## src/rtl/operand_sequencer.sv

```systemverilog
// Steps a 4-bit external ripple adder through operand A, operand B, add and show phases from one debounced button.
// Optional OPSEQ_ACCUM_EN: SHOW + press feeds the low nibble of the result back as the next A (running total).
module operand_sequencer #(
    parameter int DEBOUNCE_CYCLES = 250000
) (
    input  logic       clk,
    input  logic       rst_n,
    input  logic [3:0] sw,
    input  logic       btn,
    input  logic [3:0] sum,
    input  logic       cout,
    output logic [3:0] a,
    output logic [3:0] b,
    output logic [4:0] result,
    output logic       valid,
    output logic [1:0] phase
);

    localparam int CNT_W = $clog2(DEBOUNCE_CYCLES + 1);
    localparam logic [CNT_W-1:0] CNT_LAST = CNT_W'(DEBOUNCE_CYCLES - 1);

    typedef enum logic [1:0] {
        LOAD_A = 2'd0,
        LOAD_B = 2'd1,
        ADD    = 2'd2,
        SHOW   = 2'd3
    } state_t;

    logic             btn_s1_q, btn_s2_q;
    logic             deb_q, deb_d;
    logic [CNT_W-1:0] cnt_q, cnt_d;
    logic             press;

    state_t           state_q, state_d;
    logic [3:0]       a_q, a_d;
    logic [3:0]       b_q, b_d;
    logic [4:0]       result_q, result_d;
    logic             valid_q, valid_d;

    // Count clocks the synchronized level differs from the accepted one; any agreement restarts the count.
    always_comb begin
        cnt_d = '0;
        deb_d = deb_q;
        press = 1'b0;
        if (btn_s2_q != deb_q) begin
            if (cnt_q == CNT_LAST) begin
                deb_d = btn_s2_q;
                press = btn_s2_q;
            end else begin
                cnt_d = cnt_q + 1'b1;
            end
        end
    end

    always_ff @(posedge clk or negedge rst_n) begin
        if (!rst_n) begin
            btn_s1_q <= 1'b0;
            btn_s2_q <= 1'b0;
            deb_q    <= 1'b0;
            cnt_q    <= '0;
        end else begin
            btn_s1_q <= btn;
            btn_s2_q <= btn_s1_q;
            deb_q    <= deb_d;
            cnt_q    <= cnt_d;
        end
    end

    // ADD ignores press: it always lasts one cycle so the adder settles before capture.
    always_comb begin
        state_d  = state_q;
        a_d      = a_q;
        b_d      = b_q;
        result_d = result_q;
        valid_d  = valid_q;
        case (state_q)
            LOAD_A: if (press) begin
                a_d     = sw;
                b_d     = 4'd0;
                state_d = LOAD_B;
            end
            LOAD_B: if (press) begin
                b_d     = sw;
                state_d = ADD;
            end
            ADD: begin
                result_d = {cout, sum};
                valid_d  = 1'b1;
                state_d  = SHOW;
            end
            SHOW: if (press) begin
                valid_d = 1'b0;
`ifdef OPSEQ_ACCUM_EN
                a_d     = result_q[3:0];
                b_d     = 4'd0;
                state_d = LOAD_B;
`else
                state_d = LOAD_A;
`endif
            end
            default: state_d = LOAD_A;
        endcase
    end

    always_ff @(posedge clk or negedge rst_n) begin
        if (!rst_n) begin
            state_q  <= LOAD_A;
            a_q      <= 4'd0;
            b_q      <= 4'd0;
            result_q <= 5'd0;
            valid_q  <= 1'b0;
        end else begin
            state_q  <= state_d;
            a_q      <= a_d;
            b_q      <= b_d;
            result_q <= result_d;
            valid_q  <= valid_d;
        end
    end

    assign a      = a_q;
    assign b      = b_q;
    assign result = result_q;
    assign valid  = valid_q;
    assign phase  = state_q;

endmodule
```

## config.mk

```make
export PLATFORM = asap7
export DESIGN_NAME = operand_sequencer
export DESIGN_NICKNAME = d
export VERILOG_FILES = /design/src/rtl/operand_sequencer.sv
export SDC_FILE = /design/constraint.sdc
export NUM_CORES = 1
export LEC_CHECK = 0
export BUFFER_PORTS_ARGS = -buffer_cell BUFx2_ASAP7_75t_R
export CORE_UTILIZATION = 35
export CORNER = TC
export CTS_CLUSTER_SIZE = 10
export DETAILED_ROUTE_END_ITERATION = 7
export PLACE_DENSITY = 0.58
export SLEW_MARGIN = 20
export SYNTH_ARGS = -nofsm -noshare
export SYNTH_HDL_FRONTEND = slang
export SYNTH_SLANG_ARGS = --single-unit
```

## constraint.sdc

```tcl
# times in ps, capacitances in fF
create_clock -name clk -period 280 [get_ports clk]
set_input_delay 14 -clock clk [delete_from_list [all_inputs] [get_ports clk]]
set_output_delay 14 -clock clk [all_outputs]
set_load 2 [all_outputs]
```

==> results.json, run 1 <==
{
  "ys.flop_type": "DFFASRHQNx1",
  "final_antenna_net_count": 0,
  "coreArea_sq_um": 75.58,
  "num_antenna_cells": 0,
  "cts_tree": "built",
  "vias": 1948,
  "synth-async-reset-ratio_pct": 100.0,
  "wire_per_inst_um": 1.362,
  "syn_area_sq_um": 26.96,
  "r2r_start": "cnt_q[17]$_DFF_PN0_",
  "gr-total-overflow": 0,
  "final_util_pct": 47.96,
  "numCtsBuffers": 5,
  "path_common_cell": "OR4x1",
  "cp-start-kind": "flip-flop",
  "drt-total-wl_um": 474,
  "grt_pass1_wl_um": 801,
  "hold_violations": 0,
  "worstReg2RegEnd": "a[1]$_DFFE_PN0P_",
  "die_h_um": 10.78,
  "slew_headroom_pct": 48.83,
  "final.setup_skew_ps": 4.408,
  "clockBufferDepth": 2,
  "yosysTopAreaCellShare_pct": 52.03,
  "grt_pass1_vias": 1844,
  "drt_pass1_iterations": 3,
  "detail_route.vias_per_cell": 5.598,
  "pwr_density_cell_nw_per_um2": 6449,
  "worstSetupPathDepth": 4,
  "die_w_um": 10.78,
  "min_period_ps": 275.1,
  "setup_slack_ps": 4.916,
  "cpLargestDelayFamily": "simple AND/OR/NAND/NOR gates",
  "io_buffers": 27,
  "clkTransAtPathRegs_ps": 33,
  "r2r_cells": 4,
  "endpoint_kind": "flip-flop",
  "final_max_slew_viol_count": 0,
  "syn_area_per_cell_sq_um": 0.1514,
  "synth-seq-area-share_pct": 52.03,
  "drive_gt1_share_pct": 37.68,
  "worstSetupPathType": "reg -> reg",
  "hold_path_class": "in -> reg",
  "peakVddDrop_v": 0.001610,
  "cp-startpoint": "cnt_q[17]$_DFF_PN0_",
  "path_buf_inv": 0,
  "cp_slowest_cell": "OR5x2",
  "htreeDepth": 2,
  "n_fill_cell": 429,
  "drc": 0,
  "critical_path.cell_chain": "OR4x1 > OR5x2 > OR4x1 > AOI21x1",
  "power.leakage_nw": 29.46,
  "grt_max_degree": 38,
  "synth.area.top_cells": "DFFASRHQNx1 (52%), OAI21x1 (5.2%), INVx1 (4.5%)",
  "clock-sinks": 37,
  "fmax_mhz": 3635,
  "areaGrowthSynthToFinish_pct": 34.45,
  "synth_top_area_cell": "DFFASRHQNx1",
  "worst_ep_required_time_ps": 314,
  "cts_root_buf": "BUFx2",
  "place_ws_ps": -5.631,
  "clock_latency_ps": 53,
  "status": "complete, no violations",
  "synth_commonest_cells": "DFFASRHQNx1 (37), INVx1 (28), OAI21x1 (12)",
  "synth.distinct_cells": 24,
  "ios": 28,
  "fin_crit_sh_pct": 98.24,
  "drt_iter0_drc": 83,
  "setup_viol": 0,
  "rsz0062_at_grt": "true",
  "grt_usage_pct": 5.377,
  "crit_end": "a[1]$_DFFE_PN0P_",
  "hpwl_um": 347,
  "worst_slew_pin_slew_ps": 163.7,
  "num_rows": 32,
  "synthCells": 178,
  "yosysMostFrequentCell": "DFFASRHQNx1",
  "nNetsFinal": 295,
  "drv_cap": 0,
  "cp_max_fo": 10,
  "synth_warnings": 1,
  "die_area_sq_um": 116.1,
  "crit_path_max_incr_delay_ps": 69,
  "globalplace.congestion": 0.5581,
  "cp.arrival_ps": 309,
  "initial_core_util_pct": 35.67,
  "ys_ff_latch": 37,
  "rrSetupSlack_ps": 5
}
worst min path at each step:
stage               depth (start not counted)   start               endpoint  slack (ps)
CTS                                         2   rst_n  result[3]$_DFFE_PN0P_         0.5
global route                                4  sum[3]  result[3]$_DFFE_PN0P_           5
detailed placement                          1     btn     btn_s1_q$_DFF_PN0_          20
floorplan                                   0   rst_n       a[0]$_DFFE_PN0P_          -7
finish                                      4     btn     btn_s1_q$_DFF_PN0_           7
global placement                            1     btn     btn_s1_q$_DFF_PN0_          19
flip-flops by register name, indices dropped and copies added (netlist names):
signal and flops:
a 4, b 4, btn_s1_q 1, btn_s2_q 1
cnt_q 18, deb_q 1, phase 2, result 5
valid 1
timing repair:
action,4_1_cts,5_1_grt
endpoints found under the setup margin,6,8
pin swaps,3,3
endpoints found under the hold margin,47,1
hold buffers,17,1
cloned,0,0
gates resized for setup,1,1
setup buffers,1,4
power breakdown:
| group | internal (W) | leakage, nW | switching (W) |
|---|---|---|---|
| logic | 0.0000114 | 22.5 | 0.0000137 |
| clock network | 0.0000569 | 1.13 | 0.0000515 |
| registers | 0.0000992 | 5.85 | 0.00000102 |
routing by layer:
layer / GRT usage [%] / routed length (um) / part of all wire (%) / vias to the layer above
M5: 1.778 / 15 / 3.2 / 0
M2: 11.82 / 191 / 40 / 1076
M7: 0 / 0 / 0 / -
M6: 0 / 0 / 0 / 0
M1: - / - / - / 780
M3: 10.81 / 230 / 49 / 74
M4: 1.925 / 37 / 7.8 / 18
cells by family (layout without fill, tap and decap cells):
family	after synthesis	after routing	synth area share (%)
xor gates and xnor gates	8	8	4.759
DFF	37	37	52.03
buffers and inverters	35	105	6.760
and+or+nand+nor	69	69	24.88
other	1	37	0.1622
AOI/OAI and AO/OA	28	28	11.41
worst min-delay path, stage by stage:
cell and delay [ps]:
BUFx2 15, BUFx2 17, BUFx2 17, BUFx2 17
metrics by stage:
step           hold WS [ps]  setup TNS, ps  instances  total power [W]  cell area [sq um]
6_report              7.103              0        348        0.0002337              36.25
4_1_cts              0.4685              0        343        0.0002339              35.81
2_1_floorplan        -7.163         -39.29        214        0.0001148              28.55
3_3_place_gp          19.36         -6.999        317        0.0001232              33.55
3_5_place_dp          19.55         -19.49        317        0.0001232              33.55
5_1_grt               4.660         -5.720        348        0.0002412              36.25
layout by cell type (no fill, tap or decap), types with 2 or more instances in the layout:
master,instances
BUFx6f,2
AND2x2,9
XNOR2x2,4
INVx1,28
TIEHIx1,37
XOR2x2,4
DFFASRHQNx1,37
OA211x2,3
AND5x1,5
OA21x2,5
OR3x1,9
NAND2x1,8
BUFx3,22
NOR2x1,6
BUFx8,2
OR2x2,3
OR5x1,6
OAI21x1,12
OR4x1,7
AOI21x1,4
AND3x1,8
NOR3x1,2
BUFx2,50
AO21x1,4
AND4x1,4
layout make-up:
type                       count  area, sq um  area share, %
inverter                      28        1.225          3.379
tap                           64        1.866          5.149
clock buffer                   8       0.9185          2.534
multi-input combinational    105        11.10          30.61
sequential                    37        14.03          38.70
tie                           37        1.618          4.465
timing repair buffer          69        5.497          15.16
Power figures use the tool's default switching activity.
==> run 2, diff against run 1 <==
- CORE_UTILIZATION: 35 -> 45
- PLACE_DENSITY: 0.58 -> 0.7
==> results.json, run 2 (synthesized netlist as in run 1, its figures left out) <==
{
  "cp-start-kind": "flip-flop",
  "final_max_slew_viol_count": 0,
  "dr_wl_m3_um": 258,
  "wire_per_inst_um": 1.481,
  "drv_cap": 0,
  "final.setup_skew_ps": 4.341,
  "timing.hold.ws_ps": -1.253,
  "power.leakage_nw": 28.83,
  "grt_pass1_wl_um": 792,
  "worstReg2RegEnd": "phase[1]$_DFFE_PN0P_",
  "clock_latency_ps": 52,
  "ios": 28,
  "fmax_mhz": 3633,
  "grt_pass1_vias": 1826,
  "cp_max_fo": 5,
  "worst_ep_required_time_ps": 316,
  "htreeDepth": 2,
  "largest_reg_flops": 18,
  "worstSetupPathType": "reg -> reg",
  "num_rows": 28,
  "cpLargestDelayFamily": "simple AND/OR/NAND/NOR gates",
  "die_h_um": 9.740,
  "path_common_cell": "OR4x1",
  "drt-total-wl_um": 499,
  "rsz0062_at_grt": "true",
  "place_ws_ps": -5.952,
  "clock-sinks": 37,
  "die_area_sq_um": 94.87,
  "cp.arrival_ps": 312,
  "multi_input_area_sq_um": 11.20,
  "setup_viol": 0,
  "n_fill_cell": 327,
  "hpwl_um": 347.8,
  "violations": "hold timing",
  "final_cell_area_sq_um": 35.59,
  "r2r_start": "cnt_q[1]$_DFF_PN0_",
  "rrSetupSlack_ps": 5,
  "grt_usage_pct": 6.282,
  "top_layer": "M5",
  "critical_path.cell_chain": "OR4x1 > OR4x2 > OR4x1 > XNOR2x2",
  "io_buffers": 27,
  "drt_pass1_iterations": 3,
  "crit_path_max_incr_delay_ps": 66,
  "seq_area_sq_um": 14.03,
  "fin_crit_sh_pct": 98.29,
  "slew_headroom_pct": 49.40,
  "num_antenna_cells": 0,
  "cp_slowest_cell": "DFFASRHQNx1",
  "wl_m4_um": 30,
  "r2r_cells": 4,
  "final_antenna_net_count": 0,
  "peakVddDrop_v": 0.001818,
  "vias": 1982,
  "nNetsFinal": 292,
  "final_cell_mix": "BUFx2 (50), DFFASRHQNx1 (37), TIEHIx1 (37)",
  "largest_register": "cnt_q",
  "status": "finished, violations left",
  "hold_violations": 4,
  "grt_max_degree": 38,
  "drive_gt1_share_pct": 36.65,
  "hold_path_class": "in -> async",
  "detail_route.vias_per_cell": 5.881,
  "endpoint_kind": "flip-flop",
  "pwr_density_cell_nw_per_um2": 6318,
  "clkTransAtPathRegs_ps": 33,
  "areaGrowthSynthToFinish_pct": 32.02,
  "min_period_ps": 275.2,
  "path_buf_inv": 0,
  "globalplace.congestion": 0.5252,
  "place_area_sq_um": 32.76,
  "cts_root_buf": "BUFx2",
  "gr-total-overflow": 0,
  "numCtsBuffers": 5,
  "die_w_um": 9.740,
  "setup_slack_ps": 4.781,
  "worst_slew_pin_slew_ps": 161.9,
  "initial_core_util_pct": 46.50,
  "drc": 0,
  "m2_length_um": 194,
  "cts_tree": "built",
  "final_common_cell": "BUFx2",
  "coreArea_sq_um": 57.97,
  "clockBufferDepth": 2,
  "drt_iter0_drc": 19
}
run 2: final cells by class:
| type | instances | area share, % |
|---|---|---|
| well taps | 56 | 4.588 |
| flip-flops and latches | 37 | 39.41 |
| repair buffers | 65 | 14.17 |
| tie cells | 37 | 4.547 |
| clock buffers | 8 | 2.376 |
| multi-input cells | 106 | 31.46 |
| inverters | 28 | 3.441 |
run 2: through the flow:
step / util (%) / hold slack, ps / TNS (ps) / total power [W] / instances
after floorplan: - / -7.163 / -39.29 / 0.0001148 / 214
after global placement: 56.51 / 19.41 / -5.556 / 0.0001221 / 304
after detailed placement: 56.51 / 19.53 / -20.40 / 0.0001222 / 304
after CTS: 60.04 / 0.2137 / 0 / 0.0002249 / 328
after global routing: 61.39 / 2.370 / 0 / 0.0002314 / 337
final: 61.39 / -1.253 / 0 / 0.0002249 / 337
run 2: report_power, final:
part | internal [W] | switching (W) | leakage (nW)
Combinational | 0.00000921 | 0.0000134 | 22.0
Sequential | 0.0000992 | 0.000000863 | 5.85
Clock | 0.0000514 | 0.0000507 | 1.02
run 2: timing repair:
action	in CTS	in global routing
cloned	0	1
hold buffers	16	1
pin swaps	1	2
hold endpoints to repair	46	1
gates resized for setup	2	0
setup endpoints to repair	8	6
setup buffers	0	7
run 2: worst max path at each step:
stage                              startpoint              endpoint  slack (ps)  depth (start not counted)
final                      cnt_q[1]$_DFF_PN0_  phase[1]$_DFFE_PN0P_           5                          4
after global routing       cnt_q[1]$_DFF_PN0_  phase[1]$_DFFE_PN0P_         0.4                          4
after CTS                 cnt_q[15]$_DFF_PN0_  phase[1]$_DFFE_PN0P_           3                          4
after detailed placement  cnt_q[15]$_DFF_PN0_      a[1]$_DFFE_PN0P_          -6                          4
after global placement    cnt_q[15]$_DFF_PN0_      a[0]$_DFFE_PN0P_          -2                          4
after floorplan            cnt_q[1]$_DFF_PN0_      a[0]$_DFFE_PN0P_          -9                          5
run 2: layer usage:
metal  vias up  track usage, %
M7           -               0
M2        1088           13.92
M5           0           2.067
M4          15           1.771
M6           0               0
M1         777               -
M3         102           12.78
